$ cat config.mk
export PLATFORM = ihp-sg13g2
export DESIGN_NAME = if_stage_flat
export DESIGN_NICKNAME = d
export VERILOG_FILES = /design/src/rtl/if_stage_pkg.sv /design/src/rtl/if_stage_if.sv /design/src/rtl/if_stage_ifid_pipe_reg.sv /design/src/rtl/if_stage.sv /design/src/flat_wrapper.sv
export SDC_FILE = /design/constraint.sdc
export NUM_CORES = 1
export LEC_CHECK = 0
export BUFFER_PORTS_ARGS = -buffer_cell sg13g2_buf_4
export CAP_MARGIN = 20
export CORE_MARGIN = 20
export CORE_UTILIZATION = 30
export DETAILED_ROUTE_END_ITERATION = 10
export RECOVER_POWER = 100
export SYNTH_ARGS = -nofsm -noshare
export SYNTH_HDL_FRONTEND = slang
export SYNTH_SLANG_ARGS = --single-unit
$ cat constraint.sdc
create_clock -name Clock -period 1.66 [get_ports Clock]
set_clock_uncertainty 0.1 [all_clocks]
set_input_delay 0.083 -clock Clock [delete_from_list [all_inputs] [get_ports Clock]]
set_output_delay 0.083 -clock Clock [all_outputs]
set_load 0.005 [all_outputs]
$ cat src/rtl/if_stage_pkg.sv
// ---------------------------------------------------------------------------
// if_pkg -- shared types and constants for the instruction-fetch stage.
//
// Contents:
//   fetch_state_t  : fetch controller states (IDLE, FETCH, HOLD, SQUASH)
//   NOP_ENCODING   : default bubble instruction loaded into IF/ID
//   PC_INC         : sequential fetch increment (one 32-bit word)
//   WORD_MASK      : clears address bits [1:0]
//   word_align()   : applies WORD_MASK to an address
// ---------------------------------------------------------------------------
package if_pkg;

    typedef enum logic [1:0] {
        IDLE   = 2'd0,   // one cycle after reset, no request
        FETCH  = 2'd1,   // request outstanding at fetch_pc
        HOLD   = 2'd2,   // data captured, waiting for the stall to clear
        SQUASH = 2'd3    // wrong-path request outstanding, result discarded
    } fetch_state_t;

    localparam logic [31:0] NOP_ENCODING = 32'h0000_0000;
    localparam logic [31:0] PC_INC       = 32'd4;
    localparam logic [31:0] WORD_MASK    = 32'hFFFF_FFFC;

    function automatic logic [31:0] word_align(input logic [31:0] addr);
        return addr & WORD_MASK;
    endfunction

endpackage

$ cat src/rtl/if_stage_if.sv
// ---------------------------------------------------------------------------
// if_stage_if -- instruction-memory request/ack bus.
//
// Signals:
//   IMemReq   fetch request valid (fetch stage -> memory)
//   IMemAddr  word-aligned fetch address, stable while IMemReq=1 until ack
//   IMemAck   data valid; may assert in the same cycle as IMemReq
//   IMemData  fetched instruction, valid when IMemAck=1
//
// Modports: master (fetch stage), slave (instruction memory).
// ---------------------------------------------------------------------------
interface if_stage_if;

    logic        IMemReq;
    logic [31:0] IMemAddr;
    logic        IMemAck;
    logic [31:0] IMemData;

    modport master (
        output IMemReq,
        output IMemAddr,
        input  IMemAck,
        input  IMemData
    );

    modport slave (
        input  IMemReq,
        input  IMemAddr,
        output IMemAck,
        output IMemData
    );

endinterface

$ cat src/rtl/if_stage_ifid_pipe_reg.sv
// ---------------------------------------------------------------------------
// ifid_pipe_reg -- IF/ID pipeline register with flush / write-enable priority.
//
// Ports:
//   clk, rst_n   clock, asynchronous active-low reset
//   flush        load a bubble (wins over write_en=0)
//   write_en     0 = hold current contents
//   load_valid   1 = load_instr/load_pc is a real instruction, 0 = bubble
//   load_instr   instruction to load
//   load_pc      address of load_instr
//   instr, pc    register contents presented to decode
//   valid        register holds a real instruction
// ---------------------------------------------------------------------------
module ifid_pipe_reg
    import if_pkg::*;
#(
    parameter logic [31:0] NOP_INSTR = NOP_ENCODING
) (
    input  logic        clk,
    input  logic        rst_n,
    input  logic        flush,
    input  logic        write_en,
    input  logic        load_valid,
    input  logic [31:0] load_instr,
    input  logic [31:0] load_pc,
    output logic [31:0] instr,
    output logic [31:0] pc,
    output logic        valid
);

    always_ff @(posedge clk or negedge rst_n) begin
        if (!rst_n) begin
            instr <= NOP_INSTR;
            pc    <= '0;
            valid <= 1'b0;
        end else if (flush) begin
            instr <= NOP_INSTR;
            pc    <= '0;
            valid <= 1'b0;
        end else if (write_en) begin
            // Bubbles carry the NOP encoding and a zero PC so decode never
            // sees stale fetch data behind a cleared valid bit.
            instr <= load_valid ? load_instr : NOP_INSTR;
            pc    <= load_valid ? load_pc : '0;
            valid <= load_valid;
        end
    end

endmodule

$ cat src/rtl/if_stage.sv
// ---------------------------------------------------------------------------
// if_stage -- instruction-fetch stage driving the IF/ID register.
//
// Owns the fetch PC, issues one outstanding request at a time on the imem
// bus, and applies redirects, stalls and flushes from decode/hazard logic.
//
// Ports:
//   Clock, Reset        rising-edge clock, asynchronous active-low reset
//   Branch, BranchDest  taken-branch redirect and its target
//   Jump, JumpDest      jump redirect and its target (wins over Branch)
//   PC_WriteEnable      0 = freeze fetch PC; redirects are ignored
//   IFIDWriteEnable     0 = hold IF/ID contents
//   IFIDFlush           load a bubble into IF/ID
//   imem                instruction-memory bus (master side)
//   Instruction, PC     IF/ID contents presented to decode
//   IFIDValid           IF/ID holds a real instruction
//
// Optional build macro IF_STAGE_PERF_CNT_EN adds FetchCount (acks delivered
// to IF/ID or the holding buffer) and SquashCount (acks discarded).
// ---------------------------------------------------------------------------
module if_stage
    import if_pkg::*;
#(
    parameter logic [31:0] RESET_PC  = 32'h0000_0000,
    parameter logic [31:0] NOP_INSTR = NOP_ENCODING
) (
    input  logic          Clock,
    input  logic          Reset,
    input  logic          Branch,
    input  logic          Jump,
    input  logic [31:0]   BranchDest,
    input  logic [31:0]   JumpDest,
    input  logic          PC_WriteEnable,
    input  logic          IFIDWriteEnable,
    input  logic          IFIDFlush,
    if_stage_if.master    imem,
    output logic [31:0]   Instruction,
    output logic [31:0]   PC,
    output logic          IFIDValid
`ifdef IF_STAGE_PERF_CNT_EN
    ,
    output logic [31:0]   FetchCount,
    output logic [31:0]   SquashCount
`endif
);

    fetch_state_t state, state_nxt;

    logic [31:0] fetch_pc, fetch_pc_nxt;
    logic [31:0] redir_pc, redir_pc_nxt;   // target parked while squashing
    logic [31:0] hold_buf, hold_buf_nxt;   // instruction parked during a stall

    logic        redirect;
    logic [31:0] target;
    logic        advance;

    logic        ld_valid;
    logic [31:0] ld_instr;

    // A frozen PC means decode is stalled, so its redirect is not yet final.
    assign redirect = PC_WriteEnable & (Branch | Jump);
    assign target   = word_align(Jump ? JumpDest : BranchDest);
    assign advance  = IFIDWriteEnable & PC_WriteEnable;

    assign imem.IMemAddr = fetch_pc;

    // NOTE: sequential state uses non-blocking assignments so every register
    // samples the pre-edge values regardless of statement order.
    always_ff @(posedge Clock or negedge Reset) begin
        if (!Reset) begin
            state <= IDLE;
        end else begin
            state <= state_nxt;
        end
    end

    always_ff @(posedge Clock or negedge Reset) begin
        if (!Reset) begin
            fetch_pc <= word_align(RESET_PC);
            redir_pc <= '0;
            hold_buf <= NOP_INSTR;
        end else begin
            fetch_pc <= fetch_pc_nxt;
            redir_pc <= redir_pc_nxt;
            hold_buf <= hold_buf_nxt;
        end
    end

    // NOTE: every output of this block gets a default first, so no path can
    // leave a signal unassigned and infer a latch.
    always_comb begin
        state_nxt    = state;
        fetch_pc_nxt = fetch_pc;
        redir_pc_nxt = redir_pc;
        hold_buf_nxt = hold_buf;
        imem.IMemReq = 1'b0;
        ld_valid     = 1'b0;
        ld_instr     = NOP_INSTR;

        unique case (state)
            IDLE: begin
                state_nxt = FETCH;
                if (redirect) begin
                    fetch_pc_nxt = target;
                end
            end

            FETCH: begin
                imem.IMemReq = 1'b1;
                if (imem.IMemAck) begin
                    if (redirect) begin
                        // No delay slot: the returning word is wrong-path.
                        fetch_pc_nxt = target;
                    end else if (advance) begin
                        ld_valid     = 1'b1;
                        ld_instr     = imem.IMemData;
                        fetch_pc_nxt = fetch_pc + PC_INC;
                    end else begin
                        hold_buf_nxt = imem.IMemData;
                        state_nxt    = HOLD;
                    end
                end else if (redirect) begin
                    // The request cannot be withdrawn; wait out its ack.
                    redir_pc_nxt = target;
                    state_nxt    = SQUASH;
                end
            end

            HOLD: begin
                if (redirect) begin
                    fetch_pc_nxt = target;
                    state_nxt    = FETCH;
                end else if (advance) begin
                    ld_valid     = 1'b1;
                    ld_instr     = hold_buf;
                    fetch_pc_nxt = fetch_pc + PC_INC;
                    state_nxt    = FETCH;
                end
            end

            SQUASH: begin
                imem.IMemReq = 1'b1;
                if (redirect) begin
                    redir_pc_nxt = target;
                end
                if (imem.IMemAck) begin
                    fetch_pc_nxt = redirect ? target : redir_pc;
                    state_nxt    = FETCH;
                end
            end

            default: state_nxt = IDLE;
        endcase
    end

    ifid_pipe_reg #(
        .NOP_INSTR (NOP_INSTR)
    ) u_ifid (
        .clk        (Clock),
        .rst_n      (Reset),
        .flush      (IFIDFlush),
        .write_en   (IFIDWriteEnable),
        .load_valid (ld_valid),
        .load_instr (ld_instr),
        .load_pc    (fetch_pc),
        .instr      (Instruction),
        .pc         (PC),
        .valid      (IFIDValid)
    );

`ifdef IF_STAGE_PERF_CNT_EN
    logic fetch_evt;
    logic squash_evt;

    assign fetch_evt  = (state == FETCH) && imem.IMemAck && !redirect;
    assign squash_evt = imem.IMemAck &&
                        (((state == FETCH) && redirect) || (state == SQUASH));

    always_ff @(posedge Clock or negedge Reset) begin
        if (!Reset) begin
            FetchCount  <= '0;
            SquashCount <= '0;
        end else begin
            if (fetch_evt) begin
                FetchCount <= FetchCount + 32'd1;
            end
            if (squash_evt) begin
                SquashCount <= SquashCount + 32'd1;
            end
        end
    end
`endif

endmodule

$ cat src/flat_wrapper.sv
// flat-port wrapper written by rule: the top's interface ports become plain ports
module if_stage_flat import if_pkg::*;
#(
    parameter logic [31:0] RESET_PC  = 32'h0000_0000,
    parameter logic [31:0] NOP_INSTR = NOP_ENCODING
)
  (Clock, Reset, Branch, Jump, BranchDest, JumpDest, PC_WriteEnable, IFIDWriteEnable, IFIDFlush, Instruction, PC, IFIDValid, imem_IMemReq, imem_IMemAddr, imem_IMemAck, imem_IMemData);
  if_stage_if imem_i ();
  input  logic Clock;
  input  logic Reset;
  input  logic Branch;
  input  logic Jump;
  input  logic [31:0] BranchDest;
  input  logic [31:0] JumpDest;
  input  logic PC_WriteEnable;
  input  logic IFIDWriteEnable;
  input  logic IFIDFlush;
  output logic [31:0] Instruction;
  output logic [31:0] PC;
  output logic IFIDValid;
  output wire logic [$bits(imem_i.IMemReq)-1:0] imem_IMemReq;
  output wire logic [$bits(imem_i.IMemAddr)-1:0] imem_IMemAddr;
  input wire logic [$bits(imem_i.IMemAck)-1:0] imem_IMemAck;
  input wire logic [$bits(imem_i.IMemData)-1:0] imem_IMemData;
  assign imem_IMemReq = imem_i.IMemReq;
  assign imem_IMemAddr = imem_i.IMemAddr;
  assign imem_i.IMemAck = imem_IMemAck;
  assign imem_i.IMemData = imem_IMemData;
  if_stage #(.RESET_PC(RESET_PC), .NOP_INSTR(NOP_INSTR)) u_core (.Clock(Clock), .Reset(Reset), .Branch(Branch), .Jump(Jump), .BranchDest(BranchDest), .JumpDest(JumpDest), .PC_WriteEnable(PC_WriteEnable), .IFIDWriteEnable(IFIDWriteEnable), .IFIDFlush(IFIDFlush), .imem(imem_i), .Instruction(Instruction), .PC(PC), .IFIDValid(IFIDValid));
endmodule
Word-level counts from Yosys, hierarchy flattened
Cells that the tools add are included.

Register bits: 163. Output and inout bits: 98.

Add/subtract/negate cells: 1. Eq/ne operators: 11. Muxes and demuxes: 37. Bitwise operators: 5. Reductions and logical operators: 8.

Operator list (count): two-way mux 32 bit (19); one-hot mux 32 bit (2 select lines) (2); one-hot mux 32 bit (4 select lines) (1); adder 32 x 3 -> 32 bit, second input constant (1); two-way mux 2 bit (7); one-hot mux 2 bit (4 select lines) (1); two-way mux 1 bit (6); != test 2 bit, second input constant (3); != test 3 x 2 -> 1 bit, second input constant (2); AND reduction 5 bit (1); == test 2 bit, second input constant (2); AND reduction 4 bit (1); nonzero test 2 bit (2); != test 3 x 1 -> 1 bit, second input constant (1); != test 3 bit, second input constant (1); AND reduction 3 bit (1); bitwise AND 1 bit (2); == test 2 x 1 -> 1 bit, second input constant (1); logical NOT 2 bit (1); != test 2 x 1 -> 1 bit, second input constant (1); NOT 1 bit (2); one-hot mux 1 bit (2 select lines) (1); AND reduction 2 bit (1); OR reduction 2 bit (1); bitwise OR 1 bit (1).

Logic depth before layout (Yosys ltp)
Gate-level depths: netlist (run 1).

Depth in word-level cells: 8. Gate-level depth with buffers: 9. Depth with buffers taken out: 5.

Hierarchy
A second synthesis (run 1) with hierarchy kept.

Cells, all modules: 908. Area, all modules: 15984.8 sq um.

By module, submodules not included: if_stage (instances 1, cells each 620, area each 10530.7 sq um, sequential area each 4800.9 sq um); ifid_pipe_reg (instances 1, cells each 288, area each 5454.1 sq um, sequential area each 3184.3 sq um).

Worst setup path before layout (run 1)
Ideal clock, no wire load.

Path kind: reg2reg. Start: reg u_core.fetch_pc[14] (netlist: u_core.imem.IMemAddr[14]). End: reg u_core.fetch_pc[31] (netlist: u_core.imem.IMemAddr[31]). Setup time: 0.127 ns. Arrival time: 1.156 ns. Data required time: 1.433 ns. Slack: 0.277 ns. Cell stages (with the launch flop): 8. Buffers on the path: 2. Cells stage by stage: dfrbpq_1 buf_2 nand4_1 buf_2 or4_1 nor4_1 mux2_1 o21ai_1.

Longest elaborated chain between the ends: 5.

Ends and longest elaborated chain: from (decl) (line if_stage.sv:49) `logic [31:0] fetch_pc, fetch_pc_nxt;`; from (signal assigned) (line if_stage.sv:79) `fetch_pc <= word_align(RESET_PC);`; from (signal assigned) (line if_stage.sv:83) `fetch_pc <= fetch_pc_nxt;`; adder 32 x 3 -> 32 bit * (line if_stage.sv:117, if_stage.sv:136); two-way mux 32 bit * (line if_stage.sv:114, if_stage.sv:133); two-way mux 32 bit * (line if_stage.sv:130) `if (redirect) begin`; two-way mux 32 bit (line if_stage.sv:110) `if (imem.IMemAck) begin`; one-hot mux 32 bit (4 select lines) * (line if_stage.sv:100) `unique case (state)`.

Mark *: on every way between the ends. The rest lies on a longest branch, timed or not. The select of a mux whose other input is x is not followed. A chain may end at the register's enable or synchronous reset.

Worst setup path after layout (run 1)
Start: reg u_core.state[0]. End: reg u_core.u_ifid.pc[29].

Longest elaborated chain between the ends: 5.

Ends and longest elaborated chain: from (decl) (line if_stage.sv:47) `fetch_state_t state, state_nxt;`; from (signal assigned) (line if_stage.sv:73) `state <= state_nxt;`; == test 2 bit or == test 2 x 1 -> 1 bit (tied branches) (line if_stage.sv:100); one-hot mux 1 bit (2 select lines) * (line if_stage.sv:100); two-way mux 32 bit * (line if_stage_ifid_pipe_reg.sv:44) `pc <= load_valid ? load_pc : '0;`; two-way mux 32 bit * (line if_stage_ifid_pipe_reg.sv:40) `end else if (write_en) begin`; two-way mux 32 bit * (line if_stage_ifid_pipe_reg.sv:36) `end else if (flush) begin`; to (signal assigned) (line if_stage_ifid_pipe_reg.sv:44); to (decl) (line if_stage_ifid_pipe_reg.sv:27) `output logic [31:0] pc,`.

Marks and branches as above.

==> flow_summary.html, run 1 <==
<table>
<tr><th>Metric</th><th>Value</th></tr>
<tr><th colspan="2">Pwr</th></tr>
<tr><td>Sequential group share of total power</td><td>50.8%</td></tr>
<tr><td>Peak supply drop</td><td>0.009617 V</td></tr>
<tr><td>Power density over cell area</td><td>653.2 nW/um^2</td></tr>
<tr><td>Part of the total power dissipated in combinational logic</td><td>18.7%</td></tr>
<tr><td>Power, Total</td><td>13.82 mW</td></tr>
<tr><td>Leakage dissipation</td><td>1894 nW</td></tr>
<tr><td>Sw Share</td><td>22.72%</td></tr>
<tr><td>Clock share of power</td><td>30.5%</td></tr>
<tr><td>Cell internal pwr</td><td>10.68 mW</td></tr>
<tr><td>Power dissipated by switching net loads</td><td>3.139 mW</td></tr>
<tr><th colspan="2">Synthesis</th></tr>
<tr><td>Post-synth cell types</td><td>29</td></tr>
<tr><td>Combinational family with the most area after synthesis</td><td>compound AO/OA/AOI/OAI gates</td></tr>
<tr><td>Top area cells in the synthesized netlist</td><td>sg13g2_dfrbpq_1 53%, sg13g2_mux2_1 13%, sg13g2_o21ai_1 5.3%</td></tr>
<tr><td>Top cell type by total area after synthesis</td><td>sg13g2_dfrbpq_1</td></tr>
<tr><td>Count of synthesis-stage warnings from yosys</td><td>1</td></tr>
<tr><td>Multiplexer share of the synthesized area</td><td>12.81%</td></tr>
<tr><td>Net count of the mapped netlist</td><td>937</td></tr>
<tr><td>Flip-flop and latch count after synthesis</td><td>163</td></tr>
<tr><td>Per-instance average area after synthesis</td><td>18.03 um^2</td></tr>
<tr><td>Netlist Area Pre-Place</td><td>15,020 um^2</td></tr>
<tr><td>Fraction of synthesized cell area taken by the top area cell type</td><td>53.18%</td></tr>
<tr><td>Share of synthesized area occupied by flip-flops and latches</td><td>53.18%</td></tr>
<tr><td>Share of the synthesized area in compound gates (AO/OA/AOI/OAI)</td><td>14.93%</td></tr>
<tr><td>Post-synthesis cell count</td><td>833</td></tr>
<tr><td>Post-synthesis simple-gate area fraction</td><td>13.32%</td></tr>
<tr><td>Xor-xnor portion of the synthesized cell area</td><td>0.09667%</td></tr>
<tr><th colspan="2">Die</th></tr>
<tr><td>Height of the chip</td><td>263.7 um</td></tr>
<tr><td>Die area</td><td>69,560 um^2</td></tr>
<tr><td>Die width</td><td>263.7 um</td></tr>
<tr><td>I/O pin cnt</td><td>202</td></tr>
<tr><td>Core outline area</td><td>48,930 um^2</td></tr>
<tr><td># rows</td><td>58</td></tr>
<tr><td>Starting Density</td><td>30.69%</td></tr>
<tr><td>Number of tapcells</td><td>0</td></tr>
<tr><th colspan="2">Setup path</th></tr>
<tr><td>Signal arrival time at the worst endpoint</td><td>1.68 ns</td></tr>
<tr><td>Crit path max fanout</td><td>8</td></tr>
<tr><td>Critical register-to-register path startpoint</td><td>u_core.state[0]</td></tr>
<tr><td>Worst Setup Path Type</td><td>flop to flop</td></tr>
<tr><td>Minimum setup slack among reg-to-reg paths</td><td>0.11 ns</td></tr>
<tr><td>End of the worst register-to-register path</td><td>u_core.u_ifid.pc[29]</td></tr>
<tr><td>Critical Path Start</td><td>u_core.state[0]</td></tr>
<tr><td>Req. time, crit path</td><td>1.80 ns</td></tr>
<tr><td>Cell count of the worst reg-to-reg path</td><td>7</td></tr>
<tr><td>Type of element capturing the critical path</td><td>flop</td></tr>
<tr><td>Worst setup SP type</td><td>flop</td></tr>
<tr><th colspan="2">Cells and area</th></tr>
<tr><td>Most common library cell in the layout ignoring fill and taps</td><td>sg13g2_dfrbpq_1</td></tr>
<tr><td>Nets@finish</td><td>1,346</td></tr>
<tr><td>Filler Cell Count</td><td>2,920</td></tr>
<tr><td>Share of post-route cells with drive strength above 1</td><td>14.16%</td></tr>
<tr><td>Area of the multi-input gates</td><td>6189 um^2</td></tr>
<tr><td>Commonest cells after routing, fill and taps aside</td><td>163 x sg13g2_dfrbpq_1, 150 x sg13g2_buf_1, 106 x sg13g2_mux2_1</td></tr>
<tr><td>Area Growth Syn to Fin</td><td>40.86%</td></tr>
<tr><td>Sequential cell area</td><td>7985 um^2</td></tr>
<tr><td>Final antenna diode count</td><td>0</td></tr>
<tr><th colspan="2">Min path</th></tr>
<tr><td>Worst hold start</td><td>JumpDest[22]</td></tr>
<tr><td>WHS Path Cells</td><td>3</td></tr>
<tr><td>Min-Delay Path Class</td><td>input pin to flop</td></tr>
<tr><td>Worst-case hold path end point</td><td>u_core.redir_pc[22]</td></tr>
<tr><th colspan="2">Clock tree</th></tr>
<tr><td>Buffer depth of the longest clock path</td><td>3</td></tr>
<tr><td>Clock tree root buffer cell</td><td>sg13g2_buf_8</td></tr>
<tr><td>Clock network latency to the later pin of the worst-skew pair</td><td>0.37 ns</td></tr>
<tr><td>TritonCTS buffer count</td><td>49</td></tr>
<tr><td>Clock tree from TritonCTS</td><td>done</td></tr>
<tr><td>Clock-pin slew on the worst setup and hold paths</td><td>0.03 ns</td></tr>
<tr><td>CTS HTree Levels</td><td>5</td></tr>
<tr><td>Clock Sinks</td><td>163</td></tr>
<tr><th colspan="2">Routing</th></tr>
<tr><td>DR DRC count</td><td>0</td></tr>
<tr><td>Routed wire length per instance</td><td>33.38 um</td></tr>
<tr><td>Via total after detailed routing</td><td>7,927</td></tr>
<tr><td>Remaining antenna violation count after routing</td><td>0</td></tr>
<tr><td>Overall routed net length</td><td>41.49 mm</td></tr>
<tr><td>Detailed router's first-iteration violation count</td><td>453</td></tr>
<tr><td>Avg Vias per Cell</td><td>6.377</td></tr>
<tr><td>Detailed-router iteration count before antenna repair</td><td>5</td></tr>
<tr><th colspan="2">GRT</th></tr>
<tr><td>Global-route wire length before repair</td><td>61.25 mm</td></tr>
<tr><td>Pin count of the biggest net entering global routing</td><td>17</td></tr>
<tr><td>Initial antenna violation count</td><td>0</td></tr>
<tr><td>Total global routing overflow</td><td>0</td></tr>
<tr><td>Vias in the first global route</td><td>8,163</td></tr>
<tr><td>Overall Global Routing Usage</td><td>7.732%</td></tr>
<tr><th colspan="2">STA</th></tr>
<tr><td>Slew @ Worst Pin</td><td>0.4464 ns</td></tr>
<tr><td>Portion of the clock cycle consumed by the worst path in the final layout</td><td>93.19%</td></tr>
<tr><td>Final setup violating endpoints</td><td>0</td></tr>
<tr><td>Fin. Hold Viols</td><td>0</td></tr>
<tr><td>Total Neg Setup Slack</td><td>0 ns</td></tr>
<tr><td>Worst Setup Slack, final</td><td>0.1130 ns</td></tr>
<tr><td>Number of max-slew violations in the final report</td><td>0</td></tr>
<tr><td>Minimum clock period</td><td>1.547 ns</td></tr>
<tr><td>Max-fanout violation count</td><td>1</td></tr>
<tr><td>Worst rel slew slack</td><td>82.19%</td></tr>
<tr><td>Upper clock frequency limit</td><td>646.4 MHz</td></tr>
<tr><th colspan="2">Place</th></tr>
<tr><td>Gpl congestion</td><td>0.5096</td></tr>
<tr><td>Pre-CTS worst setup slack</td><td>0.05982 ns</td></tr>
<tr><td>Final HPWL DP</td><td>31.89 mm</td></tr>
<tr><td>Number of buffers added on ports</td><td>197</td></tr>
<tr><th colspan="2">Outcome</th></tr>
<tr><td>Run status</td><td>finished, violations left</td></tr>
<tr><td>Violated checks</td><td>max-fanout violations</td></tr>
<tr><th colspan="2">Run</th></tr>
<tr><td>Max-capacitance violation count</td><td>0</td></tr>
</table>
cell families (layout without fill, tap and decap cells):
group / Yosys count / in the layout
simple gates: 228 / 228
compound gates: 224 / 224
xor+xnor: 1 / 1
mux: 106 / 106
buf+inv: 111 / 521
flops: 163 / 163
flip-flops by register name (all words and copies together) (netlist names):
| register | count |
|---|---|
| u_core.u_ifid.valid | 1 |
| u_core.hold_buf | 32 |
| u_core.imem.IMemAddr | 32 |
| u_core.redir_pc | 32 |
| u_core.u_ifid.instr | 32 |
| u_core.state | 2 |
| u_core.u_ifid.pc | 32 |
through the flow:
stage                     cell area (um^2)  utilization [%]  hold WS (ns)  instances
after floorplan                      15020                -       0.08001        833
after global placement               18320            37.44        0.1674       1095
after detailed placement             18320            37.44        0.1687       1095
after CTS                            21330            43.59      0.003335       1238
after global routing                 21150            43.23      0.005730       1243
final                                21150            43.23      0.007383       1243
power by group through the flow:
stage	combinational (mW)	sequential [mW]	clock [mW]
global route	2.83	7.08	4.41
global placement	2.52	7.05	0
CTS	2.72	7.02	4.23
detailed placement	2.55	7.07	0
floorplan	1.38	6.90	0
finish	2.59	7.02	4.22
layout make-up:
type	instances	share of cell area (%)
Inverter	38	0.9778
Sequential cell	163	37.75
Timing Repair Buffer	431	24.83
Multi-Input combinational cell	559	29.26
Clock inverter	3	0.07719
Clock buffer	49	7.110
critical path: stages (launching register included):
cell	delay, ns
sg13g2_dfrbpq_1	0.25
sg13g2_nand3b_1	0.22
sg13g2_nor4_2	0.17
sg13g2_or2_2	0.15
sg13g2_nand3b_1	0.12
sg13g2_buf_2	0.16
sg13g2_buf_1	0.14
sg13g2_o21ai_1	0.10
worst max-delay path by stage:
| stage | end | slack [ns] | cells past startpoint |
|---|---|---|---|
| after CTS | u_core.u_ifid.pc[3] | 0.06 | 7 |
| after global placement | u_core.hold_buf[1] | 0.12 | 7 |
| after floorplan | u_core.imem.IMemAddr[31] | 0.28 | 7 |
| final | u_core.u_ifid.pc[29] | 0.11 | 7 |
| after detailed placement | u_core.u_ifid.pc[5] | 0.06 | 7 |
| after global routing | u_core.u_ifid.pc[19] | -0.01 | 7 |
cells in the mapped netlist:
library cell / number
sg13g2_nand3_1: 13
sg13g2_a21o_1: 9
sg13g2_and3_1: 2
sg13g2_nor2b_1: 15
sg13g2_and2_1: 9
sg13g2_nand3b_1: 3
sg13g2_or2_2: 1
sg13g2_nor4_2: 4
sg13g2_inv_1: 38
sg13g2_nand4_1: 18
sg13g2_o21ai_1: 88
sg13g2_nand2_1: 85
sg13g2_buf_4: 3
sg13g2_buf_2: 24
sg13g2_a22oi_1: 48
sg13g2_mux2_1: 106
sg13g2_nand2b_1: 4
sg13g2_nor2_1: 39
sg13g2_buf_1: 43
sg13g2_or2_1: 1
sg13g2_nor4_1: 17
sg13g2_xor2_1: 1
sg13g2_dfrbpq_1: 163
sg13g2_nor3_1: 13
sg13g2_buf_8: 3
sg13g2_or4_1: 1
sg13g2_and4_1: 3
sg13g2_a21oi_1: 62
sg13g2_a221oi_1: 17
metal layers:
layer / vias up / GRT usage, % / wire length [um]
Metal5: - / 0 / 21
Metal4: 2 / 0.01875 / 1314
Metal3: 204 / 12.01 / 18120
Metal2: 3784 / 19.72 / 22030
Metal1: 3937 / - / -
what timing repair did:
action,CTS,global route
hold buffers,91,0
gates resized for setup,0,3
setup endpoints to repair,0,22
setup buffers,0,5
hold endpoints to repair,112,0
No activity file was read; power rests on OpenSTA's default activity.
==> run 2: changes to the inputs <==
- CELL_PAD_IN_SITES_DETAIL_PLACEMENT: unset -> 1
- CELL_PAD_IN_SITES_GLOBAL_PLACEMENT: unset -> 1
- CTS_CLUSTER_DIAMETER: unset -> 60
- PLACE_DENSITY_LB_ADDON: unset -> 0.1
- SKIP_CTS_REPAIR_TIMING: unset -> 1
==> flow_summary.html, run 2 (synthesis gave the netlist of run 1 again) <==
<table>
<tr><th>Metric</th><th>Value</th></tr>
<tr><th colspan="2">GRT</th></tr>
<tr><td>Most Crowded Layer GR</td><td>Metal2 (unchanged)</td></tr>
<tr><td>Global-route wire length before repair</td><td>59.54 mm (was 61.25 mm)</td></tr>
<tr><td>Initial antenna violation count</td><td>0 (unchanged)</td></tr>
<tr><td>GR Metal2 Demand/Resource</td><td>17.62% (was 19.72%)</td></tr>
<tr><td>Overall Global Routing Usage</td><td>7.572% (was 7.732%)</td></tr>
<tr><td>Vias in the first global route</td><td>7,992 (was 8,163)</td></tr>
<tr><td>Metal4 usage in global routing</td><td>0% (was 0.01875%)</td></tr>
<tr><td>Pin count of the biggest net entering global routing</td><td>17 (unchanged)</td></tr>
<tr><td>GR Metal3 Demand/Resource</td><td>13.10% (was 12.01%)</td></tr>
<tr><td>Total global routing overflow</td><td>0 (unchanged)</td></tr>
<tr><th colspan="2">Setup path</th></tr>
<tr><td>Type of element capturing the critical path</td><td>flop (unchanged)</td></tr>
<tr><td>End of the worst register-to-register path</td><td>u_core.imem.IMemAddr[30] (was u_core.u_ifid.pc[29])</td></tr>
<tr><td>Crit path max fanout</td><td>8 (unchanged)</td></tr>
<tr><td>Minimum setup slack among reg-to-reg paths</td><td>0.12 ns (was 0.11 ns)</td></tr>
<tr><td>Cell repeated most along the worst path</td><td>sg13g2_buf_1 (was sg13g2_nand3b_1)</td></tr>
<tr><td>CP top delay family</td><td>buffers and inverters (was simple AND/OR/NAND/NOR gates)</td></tr>
<tr><td>Req. time, crit path</td><td>1.81 ns (was 1.80 ns)</td></tr>
<tr><td>Critical Path Start</td><td>PC_WriteEnable (was u_core.state[0])</td></tr>
<tr><td>Signal arrival time at the worst endpoint</td><td>1.69 ns (was 1.68 ns)</td></tr>
<tr><td>WP depth</td><td>9 (was 7)</td></tr>
<tr><td>End point of the critical path</td><td>u_core.u_ifid.instr[3] (was u_core.u_ifid.pc[29])</td></tr>
<tr><td>CP max stage cell</td><td>sg13g2_dlygate4sd3_1 (was sg13g2_dfrbpq_1)</td></tr>
<tr><td>Buffers &amp; Inverters on Critical Path</td><td>5 (was 2)</td></tr>
<tr><td>Worst Setup Path Type</td><td>input pin to flop (was flop to flop)</td></tr>
<tr><td>Slowest Stage Delay on Critical Path</td><td>0.37 ns (was 0.25 ns)</td></tr>
<tr><td>Series of cell instances along the critical path</td><td>dlygate4sd3_1 &gt; buf_1 &gt; nand2_1 &gt; nor4_1 &gt; buf_1 &gt; buf_1 &gt; buf_1 &gt; a22oi_1 &gt; a21oi_1 (was nand3b_1 &gt; nor4_2 &gt; or2_2 &gt; nand3b_1 &gt; buf_2 &gt; buf_1 &gt; o21ai_1)</td></tr>
<tr><td>Cell count of the worst reg-to-reg path</td><td>7 (unchanged)</td></tr>
<tr><td>Worst setup SP type</td><td>input pin (was flop)</td></tr>
<tr><td>Critical register-to-register path startpoint</td><td>u_core.imem.IMemAddr[4] (was u_core.state[0])</td></tr>
<tr><th colspan="2">Pwr</th></tr>
<tr><td>Power density over cell area</td><td>646.8 nW/um^2 (was 653.2 nW/um^2)</td></tr>
<tr><td>Cell internal pwr</td><td>10.75 mW (was 10.68 mW)</td></tr>
<tr><td>Peak supply drop</td><td>0.009114 V (was 0.009617 V)</td></tr>
<tr><td>Power dissipated by switching net loads</td><td>3.093 mW (was 3.139 mW)</td></tr>
<tr><td>Power, Total</td><td>13.84 mW (was 13.82 mW)</td></tr>
<tr><td>Sw Share</td><td>22.35% (was 22.72%)</td></tr>
<tr><td>Clock share of power</td><td>30.4% (was 30.5%)</td></tr>
<tr><td>Sequential group share of total power</td><td>50.5% (was 50.8%)</td></tr>
<tr><td>Leakage dissipation</td><td>1787 nW (was 1894 nW)</td></tr>
<tr><td>Part of the total power dissipated in combinational logic</td><td>19.0% (was 18.7%)</td></tr>
<tr><th colspan="2">Outcome</th></tr>
<tr><td>Violated checks</td><td>negative hold slack, max-fanout violations (was max-fanout violations)</td></tr>
<tr><td>Run status</td><td>finished, violations left (unchanged)</td></tr>
<tr><th colspan="2">Cells and area</th></tr>
<tr><td>Finished Core Util</td><td>43.73% (was 43.23%)</td></tr>
<tr><td>Share of post-route cells with drive strength above 1</td><td>14.00% (was 14.16%)</td></tr>
<tr><td>Area Growth Syn to Fin</td><td>42.49% (was 40.86%)</td></tr>
<tr><td>Nets@finish</td><td>1,360 (was 1,346)</td></tr>
<tr><td>Commonest cells after routing, fill and taps aside</td><td>163 x sg13g2_dfrbpq_1, 148 x sg13g2_buf_1, 106 x sg13g2_mux2_1 (was 163 x sg13g2_dfrbpq_1, 150 x sg13g2_buf_1, 106 x sg13g2_mux2_1)</td></tr>
<tr><td>Final antenna diode count</td><td>0 (unchanged)</td></tr>
<tr><td>Most common library cell in the layout ignoring fill and taps</td><td>sg13g2_dfrbpq_1 (unchanged)</td></tr>
<tr><th colspan="2">Run</th></tr>
<tr><td>Max-capacitance violation count</td><td>0 (unchanged)</td></tr>
<tr><th colspan="2">STA</th></tr>
<tr><td>Portion of the clock cycle consumed by the worst path in the final layout</td><td>92.75% (was 93.19%)</td></tr>
<tr><td>Hold_ws</td><td>-0.01188 ns (was 0.007383 ns)</td></tr>
<tr><td>Upper clock frequency limit</td><td>649.5 MHz (was 646.4 MHz)</td></tr>
<tr><td>Minimum clock period</td><td>1.540 ns (was 1.547 ns)</td></tr>
<tr><td>Slew @ Worst Pin</td><td>0.5043 ns (was 0.4464 ns)</td></tr>
<tr><td>Fin. Hold Viols</td><td>8 (was 0)</td></tr>
<tr><td>Max-fanout violation count</td><td>1 (unchanged)</td></tr>
<tr><td>Number of max-slew violations in the final report</td><td>0 (unchanged)</td></tr>
<tr><td>Total Neg Setup Slack</td><td>0 ns (unchanged)</td></tr>
<tr><td>Unrepaired setup endpoints after global routing</td><td>no</td></tr>
<tr><td>Final setup violating endpoints</td><td>0 (unchanged)</td></tr>
<tr><td>Worst rel slew slack</td><td>79.89% (was 82.19%)</td></tr>
<tr><th colspan="2">Place</th></tr>
<tr><td>Number of buffers added on ports</td><td>197 (unchanged)</td></tr>
<tr><td>Final HPWL DP</td><td>32.79 mm (was 31.89 mm)</td></tr>
<tr><td>Gpl congestion</td><td>0.5250 (was 0.5096)</td></tr>
<tr><th colspan="2">Routing</th></tr>
<tr><td>Remaining antenna violation count after routing</td><td>0 (unchanged)</td></tr>
<tr><td>Via total after detailed routing</td><td>7,599 (was 7,927)</td></tr>
<tr><td>Metal3 layer wire length in the routed design</td><td>19.59 mm (was 18.12 mm)</td></tr>
<tr><td>Detailed-routing wirelength on Metal2</td><td>21.39 mm (was 22.03 mm)</td></tr>
<tr><td>Metal4 layer wire length in the routed design</td><td>496 um (was 1.314 mm)</td></tr>
<tr><td>DR DRC count</td><td>0 (unchanged)</td></tr>
<tr><td>Avg Vias per Cell</td><td>6.045 (was 6.377)</td></tr>
<tr><td>Overall routed net length</td><td>41.48 mm (was 41.49 mm)</td></tr>
<tr><td>Detailed-router iteration count before antenna repair</td><td>4 (was 5)</td></tr>
<tr><td>Routed wire length per instance</td><td>33.00 um (was 33.38 um)</td></tr>
<tr><td>Detailed router's first-iteration violation count</td><td>296 (was 453)</td></tr>
<tr><th colspan="2">Die</th></tr>
<tr><td># rows</td><td>58 (unchanged)</td></tr>
<tr><td>Number of tapcells</td><td>0 (unchanged)</td></tr>
<tr><td>Core outline area</td><td>48,930 um^2 (unchanged)</td></tr>
<tr><td>Starting Density</td><td>30.69% (unchanged)</td></tr>
<tr><td>Die area</td><td>69,560 um^2 (unchanged)</td></tr>
<tr><td>Die width</td><td>263.7 um (unchanged)</td></tr>
<tr><td>I/O pin cnt</td><td>202 (unchanged)</td></tr>
<tr><td>Height of the chip</td><td>263.7 um (unchanged)</td></tr>
<tr><th colspan="2">Clock tree</th></tr>
<tr><td>Clock tree root buffer cell</td><td>sg13g2_buf_8 (unchanged)</td></tr>
<tr><td>CTS HTree Levels</td><td>5 (unchanged)</td></tr>
<tr><td>TritonCTS buffer count</td><td>49 (unchanged)</td></tr>
<tr><td>Buffer depth of the longest clock path</td><td>3 (unchanged)</td></tr>
<tr><td>Clock Sinks</td><td>163 (unchanged)</td></tr>
<tr><td>Clock tree from TritonCTS</td><td>done (unchanged)</td></tr>
<tr><td>Clock network latency to the later pin of the worst-skew pair</td><td>0.37 ns (about the same)</td></tr>
<tr><td>Clock-pin slew on the worst setup and hold paths</td><td>0.03 ns (about the same)</td></tr>
<tr><th colspan="2">Min path</th></tr>
<tr><td>Min-Delay Path Class</td><td>input pin to flop (unchanged)</td></tr>
</table>
-- run 2: final cells by class --
cell class,instances,area (um^2)
Clock buffer,49,1504
Clock inverter,3,16.33
Fill cell,3221,27540
Inverter,38,206.8
Multi-Input combinational cell,559,6182
Sequential cell,163,7985
Timing Repair Buffer,445,5505
-- run 2: routing by layer --
metal   share of wire [%]  up-vias
Metal5                  0        -
Metal4                1.2        0
Metal3                 47       58
Metal2                 52     3571
Metal1                  -     3970
-- run 2: worst min path at each step --
stage | endpoint | cells after the start | from
2_1_floorplan | u_core.hold_buf[0] | 0 | Reset
3_3_place_gp | u_core.redir_pc[0] | 1 | u_core.redir_pc[0]
3_5_place_dp | u_core.redir_pc[0] | 1 | u_core.redir_pc[0]
4_1_cts | u_core.hold_buf[14] | 2 | imem_IMemData[14]
5_1_grt | u_core.redir_pc[31] | 3 | JumpDest[31]
6_report | u_core.imem.IMemAddr[22] | 4 | BranchDest[22]
-- run 2: power groups by stage --
stage	Clock, mW	Sequential, mW	Combinational, mW
floorplan	0	6.90	1.38
CTS	4.27	7.02	2.64
global route	4.45	7.09	2.93
global placement	0	7.05	2.60
finish	4.21	6.99	2.64
detailed placement	0	7.06	2.62
-- run 2: through the flow --
step | std cells | setup WS, ns | area [um^2] | hold WS (ns)
final | 1257 | 0.1203 | 21400 | -0.01188
after floorplan | 833 | 0.2766 | 15020 | 0.08001
after global placement | 1108 | 0.1199 | 18510 | 0.1667
after detailed placement | 1108 | 0.1430 | 18510 | 0.1688
after global routing | 1257 | 0.01360 | 21400 | 0.0006673
after CTS | 1160 | 0.1154 | 20030 | -0.2440
-- run 2: worst min-delay path, cell delays in order --
cell and delay [ns]:
sg13g2_buf_4 0.06, sg13g2_mux2_1 0.15, sg13g2_nand3_1 0.06, sg13g2_nand3_1 0.07
==> run 3: changes to the inputs <==
- ABC_AREA: unset -> 1
- CTS_CLUSTER_SIZE: unset -> 5
==> flow_summary.html, run 3 <==
<table>
<tr><th>Metric</th><th>Value</th></tr>
<tr><th colspan="2">Clock tree</th></tr>
<tr><td>Clock tree root buffer cell</td><td>sg13g2_buf_8 (unchanged)</td></tr>
<tr><td>CTS HTree Levels</td><td>5 (unchanged)</td></tr>
<tr><td>Clock tree from TritonCTS</td><td>done (unchanged)</td></tr>
<tr><td>Clock-pin slew on the worst setup and hold paths</td><td>0.03 ns (about the same)</td></tr>
<tr><td>Clock network latency to the later pin of the worst-skew pair</td><td>0.37 ns (about the same)</td></tr>
<tr><td>Clock Sinks</td><td>163 (unchanged)</td></tr>
<tr><td>Buffer depth of the longest clock path</td><td>3 (unchanged)</td></tr>
<tr><td>TritonCTS buffer count</td><td>49 (unchanged)</td></tr>
<tr><th colspan="2">Place</th></tr>
<tr><td>Final HPWL DP</td><td>31.01 mm (was 32.79 mm)</td></tr>
<tr><td>Gpl congestion</td><td>0.5450 (was 0.5250)</td></tr>
<tr><td>Cell count after placement</td><td>1,144 (was 1,108)</td></tr>
<tr><td>Pre-CTS worst setup slack</td><td>-0.8577 ns (was 0.1430 ns)</td></tr>
<tr><td>Number of buffers added on ports</td><td>197 (unchanged)</td></tr>
<tr><td>Placed Area</td><td>18,030 um^2 (was 18,510 um^2)</td></tr>
<tr><th colspan="2">Die</th></tr>
<tr><td>Number of tapcells</td><td>0 (unchanged)</td></tr>
<tr><td>Die width</td><td>258.6 um (was 263.7 um)</td></tr>
<tr><td>Height of the chip</td><td>258.6 um (was 263.7 um)</td></tr>
<tr><td>Starting Density</td><td>30.47% (was 30.69%)</td></tr>
<tr><td>Core outline area</td><td>47,060 um^2 (was 48,930 um^2)</td></tr>
<tr><td>Die area</td><td>66,890 um^2 (was 69,560 um^2)</td></tr>
<tr><td># rows</td><td>57 (was 58)</td></tr>
<tr><td>I/O pin cnt</td><td>202 (unchanged)</td></tr>
<tr><th colspan="2">Setup path</th></tr>
<tr><td>Worst setup SP type</td><td>flop (was input pin)</td></tr>
<tr><td>Minimum setup slack among reg-to-reg paths</td><td>-0.87 ns (was 0.12 ns)</td></tr>
<tr><td>Type of element capturing the critical path</td><td>flop (unchanged)</td></tr>
<tr><td>CP max stage cell</td><td>sg13g2_dfrbpq_2 (was sg13g2_dlygate4sd3_1)</td></tr>
<tr><td>Req. time, crit path</td><td>1.80 ns (was 1.81 ns)</td></tr>
<tr><td>Cell repeated most along the worst path</td><td>sg13g2_nor3_2 (was sg13g2_buf_1)</td></tr>
<tr><td>WP depth</td><td>21 (was 9)</td></tr>
<tr><td>Worst Setup Path Type</td><td>flop to flop (was input pin to flop)</td></tr>
<tr><td>Buffers &amp; Inverters on Critical Path</td><td>4 (was 5)</td></tr>
<tr><td>Series of cell instances along the critical path</td><td>inv_8 &gt; nor3_2 &gt; nand4_1 &gt; nor3_2 &gt; nand4_1 &gt; buf_2 &gt; nor3_2 &gt; nand4_1 &gt; buf_2 &gt; nor3_2 &gt; nand3_1 &gt; nor3_2 &gt; nand3_1 &gt; buf_4 &gt; nor3_2 &gt; nand3_1 &gt; nand2_1 &gt; nand2_2 &gt; nand2_2 &gt; nand2_2 &gt; a21oi_2 (was dlygate4sd3_1 &gt; buf_1 &gt; nand2_1 &gt; nor4_1 &gt; buf_1 &gt; buf_1 &gt; buf_1 &gt; a22oi_1 &gt; a21oi_1)</td></tr>
<tr><td>Critical Path Start</td><td>u_core.imem.IMemAddr[5] (was PC_WriteEnable)</td></tr>
<tr><td>Signal arrival time at the worst endpoint</td><td>2.67 ns (was 1.69 ns)</td></tr>
<tr><td>Critical register-to-register path startpoint</td><td>u_core.imem.IMemAddr[5] (was u_core.imem.IMemAddr[4])</td></tr>
<tr><td>End of the worst register-to-register path</td><td>u_core.imem.IMemAddr[31] (was u_core.imem.IMemAddr[30])</td></tr>
<tr><td>CP top delay family</td><td>simple AND/OR/NAND/NOR gates (was buffers and inverters)</td></tr>
<tr><td>Crit path max fanout</td><td>3 (was 8)</td></tr>
<tr><td>End point of the critical path</td><td>u_core.imem.IMemAddr[31] (was u_core.u_ifid.instr[3])</td></tr>
<tr><td>Cell count of the worst reg-to-reg path</td><td>21 (was 7)</td></tr>
<tr><td>Slowest Stage Delay on Critical Path</td><td>0.21 ns (was 0.37 ns)</td></tr>
<tr><th colspan="2">Synthesis</th></tr>
<tr><td>Post-synthesis cell count</td><td>837 (was 833)</td></tr>
<tr><td>Post-synth cell types</td><td>27 (was 29)</td></tr>
<tr><td>Share of synthesized area occupied by flip-flops and latches</td><td>55.70% (was 53.18%)</td></tr>
<tr><td>Fraction of synthesized cell area taken by the top area cell type</td><td>55.70% (was 53.18%)</td></tr>
<tr><td>Flip-flop and latch count after synthesis</td><td>163 (unchanged)</td></tr>
<tr><td>Per-instance average area after synthesis</td><td>17.13 um^2 (was 18.03 um^2)</td></tr>
<tr><td>Net count of the mapped netlist</td><td>941 (was 937)</td></tr>
<tr><td>Ys flop type</td><td>sg13g2_dfrbpq_1 (unchanged)</td></tr>
<tr><td>Top cell type by total area after synthesis</td><td>sg13g2_dfrbpq_1 (unchanged)</td></tr>
<tr><td>Netlist Area Pre-Place</td><td>14,340 um^2 (was 15,020 um^2)</td></tr>
<tr><td>Count of synthesis-stage warnings from yosys</td><td>1 (unchanged)</td></tr>
<tr><td>Synth cell count leaders</td><td>163 x sg13g2_dfrbpq_1, 131 x sg13g2_nand2_1, 122 x sg13g2_o21ai_1 (was 163 x sg13g2_dfrbpq_1, 106 x sg13g2_mux2_1, 88 x sg13g2_o21ai_1)</td></tr>
<tr><td>Top area cells in the synthesized netlist</td><td>sg13g2_dfrbpq_1 56%, sg13g2_o21ai_1 7.7%, sg13g2_nand2_1 6.6% (was sg13g2_dfrbpq_1 53%, sg13g2_mux2_1 13%, sg13g2_o21ai_1 5.3%)</td></tr>
<tr><td>Most frequent cell after synthesis</td><td>sg13g2_dfrbpq_1 (unchanged)</td></tr>
<tr><th colspan="2">Min path</th></tr>
<tr><td>Worst hold start</td><td>BranchDest[30] (was BranchDest[22])</td></tr>
<tr><td>Min-Delay Path Class</td><td>input pin to flop (unchanged)</td></tr>
<tr><td>WHS Path Cells</td><td>4 (unchanged)</td></tr>
<tr><th colspan="2">Routing</th></tr>
<tr><td>Detailed router's first-iteration violation count</td><td>233 (was 296)</td></tr>
<tr><td>Remaining antenna violation count after routing</td><td>0 (unchanged)</td></tr>
<tr><td>Detailed-router iteration count before antenna repair</td><td>4 (unchanged)</td></tr>
<tr><td>Metal4 layer wire length in the routed design</td><td>216 um (was 496 um)</td></tr>
<tr><td>Overall routed net length</td><td>40.12 mm (was 41.48 mm)</td></tr>
<tr><td>Avg Vias per Cell</td><td>5.773 (was 6.045)</td></tr>
<tr><td>Detailed-routing wirelength on Metal2</td><td>21.33 mm (was 21.39 mm)</td></tr>
<tr><td>DR DRC count</td><td>0 (unchanged)</td></tr>
<tr><td>Routed wire length per instance</td><td>30.98 um (was 33.00 um)</td></tr>
<tr><td>Metal3 layer wire length in the routed design</td><td>18.58 mm (was 19.59 mm)</td></tr>
<tr><td>Via total after detailed routing</td><td>7,476 (was 7,599)</td></tr>
<tr><th colspan="2">STA</th></tr>
<tr><td>Unrepaired setup endpoints after global routing</td><td>yes (was no)</td></tr>
<tr><td>Minimum clock period</td><td>2.534 ns (was 1.540 ns)</td></tr>
<tr><td>Number of max-slew violations in the final report</td><td>0 (unchanged)</td></tr>
<tr><td>Final setup violating endpoints</td><td>16 (was 0)</td></tr>
<tr><td>Worst rel slew slack</td><td>81.63% (was 79.89%)</td></tr>
<tr><td>Hold_ws</td><td>-0.02229 ns (was -0.01188 ns)</td></tr>
<tr><td>Upper clock frequency limit</td><td>394.6 MHz (was 649.5 MHz)</td></tr>
<tr><td>Portion of the clock cycle consumed by the worst path in the final layout</td><td>152.7% (was 92.75%)</td></tr>
<tr><td>Slew @ Worst Pin</td><td>0.4607 ns (was 0.5043 ns)</td></tr>
<tr><td>Total Neg Setup Slack</td><td>-7.905 ns (was 0 ns)</td></tr>
<tr><td>Worst Setup Slack, final</td><td>-0.8741 ns (was 0.1203 ns)</td></tr>
<tr><td>Fin. Hold Viols</td><td>3 (was 8)</td></tr>
<tr><td>Max-fanout violation count</td><td>1 (unchanged)</td></tr>
<tr><th colspan="2">Cells and area</th></tr>
<tr><td>Finished Core Util</td><td>44.63% (was 43.73%)</td></tr>
<tr><td>Share of post-route cells with drive strength above 1</td><td>15.68% (was 14.00%)</td></tr>
<tr><td>Nets@finish</td><td>1,397 (was 1,360)</td></tr>
<tr><td>Final Cell Area</td><td>21,000 um^2 (was 21,400 um^2)</td></tr>
<tr><td>Commonest cells after routing, fill and taps aside</td><td>162 x sg13g2_buf_1, 159 x sg13g2_dfrbpq_1, 129 x sg13g2_nand2_1 (was 163 x sg13g2_dfrbpq_1, 148 x sg13g2_buf_1, 106 x sg13g2_mux2_1)</td></tr>
<tr><td>Filler Cell Count</td><td>3,190 (was 3,221)</td></tr>
<tr><td>Number of standard cells in the final layout excluding fillers</td><td>1,295 (was 1,257)</td></tr>
<tr><td>Most common library cell in the layout ignoring fill and taps</td><td>sg13g2_buf_1 (was sg13g2_dfrbpq_1)</td></tr>
<tr><td>Final antenna diode count</td><td>0 (unchanged)</td></tr>
<tr><td>Area Growth Syn to Fin</td><td>46.48% (was 42.49%)</td></tr>
<tr><th colspan="2">GRT</th></tr>
<tr><td>Pin count of the biggest net entering global routing</td><td>17 (unchanged)</td></tr>
<tr><td>Vias in the first global route</td><td>7,939 (was 7,992)</td></tr>
<tr><td>Initial antenna violation count</td><td>0 (unchanged)</td></tr>
<tr><td>Total global routing overflow</td><td>0 (unchanged)</td></tr>
<tr><td>Overall Global Routing Usage</td><td>7.633% (was 7.572%)</td></tr>
<tr><td>Global-route wire length before repair</td><td>58.21 mm (was 59.54 mm)</td></tr>
<tr><th colspan="2">Pwr</th></tr>
<tr><td>Peak supply drop</td><td>0.01033 V (was 0.009114 V)</td></tr>
<tr><td>Power, Total</td><td>14.56 mW (was 13.84 mW)</td></tr>
<tr><td>Power density over cell area</td><td>693.1 nW/um^2 (was 646.8 nW/um^2)</td></tr>
<tr><td>Leakage dissipation</td><td>1672 nW (was 1787 nW)</td></tr>
<tr><th colspan="2">Outcome</th></tr>
<tr><td>Violated checks</td><td>negative hold slack, max-fanout violations, negative setup slack (was negative hold slack, max-fanout violations)</td></tr>
<tr><td>Run status</td><td>finished, violations left (unchanged)</td></tr>
<tr><th colspan="2">Run</th></tr>
<tr><td>Max-capacitance violation count</td><td>0 (unchanged)</td></tr>
</table>
## run 3: cell count changes in the layout (fill, tap and decap cells not counted), sizes merged, moves of 9 or more
cell	delta
o21ai	+34
inv	+41
nand2b	+25
nor4	-20
nand2	+50
buf	+17
nor2b	-10
a22oi	+18
a221oi	+9
mux2	-56
nand4	-14
a21oi	-39
## run 3: power by group
group / internal [mW] / switching, mW
clock: 2.87 / 1.36
combinational: 1.48 / 1.65
sequential: 6.79 / 0.405
## run 3: how the worst min path moves through the flow
stage / to / slack, ns
global placement: u_core.redir_pc[1] / 0.17
CTS: u_core.hold_buf[14] / -0.23
floorplan: u_core.hold_buf[0] / 0.08
detailed placement: u_core.redir_pc[1] / 0.17
global route: u_core.redir_pc[5] / 0.003
finish: u_core.redir_pc[30] / -0.02
## run 3: area by class of cell
class | count | area [um^2] | area share [%]
sequential | 163 | 7992 | 38.05
clock buffer | 50 | 1511 | 7.196
timing repair buffer | 461 | 5579 | 26.56
inverter | 79 | 451.8 | 2.151
multi-input combinational | 539 | 5452 | 25.96
clock inverter | 3 | 16.33 | 0.07775
## run 3: cell families after synthesis
family	synth area share, %
DFF	55.70
AOI/OAI and AO/OA	17.19
buffers and inverters	6.442
xor gates and xnor gates	0.7087
muxes	6.328
and+or+nand+nor	13.63
## run 3: metal layers
metal	share of wire, %	global-route usage (%)
Metal2	53	18.05
Metal3	46	12.97
Metal4	0.54	0
Metal5	0	0
## run 3: tightest hold or removal path, stage by stage
cell	delay, ns
sg13g2_buf_4	0.06
sg13g2_nor2_1	0.05
sg13g2_nand2b_1	0.13
sg13g2_o21ai_1	0.08
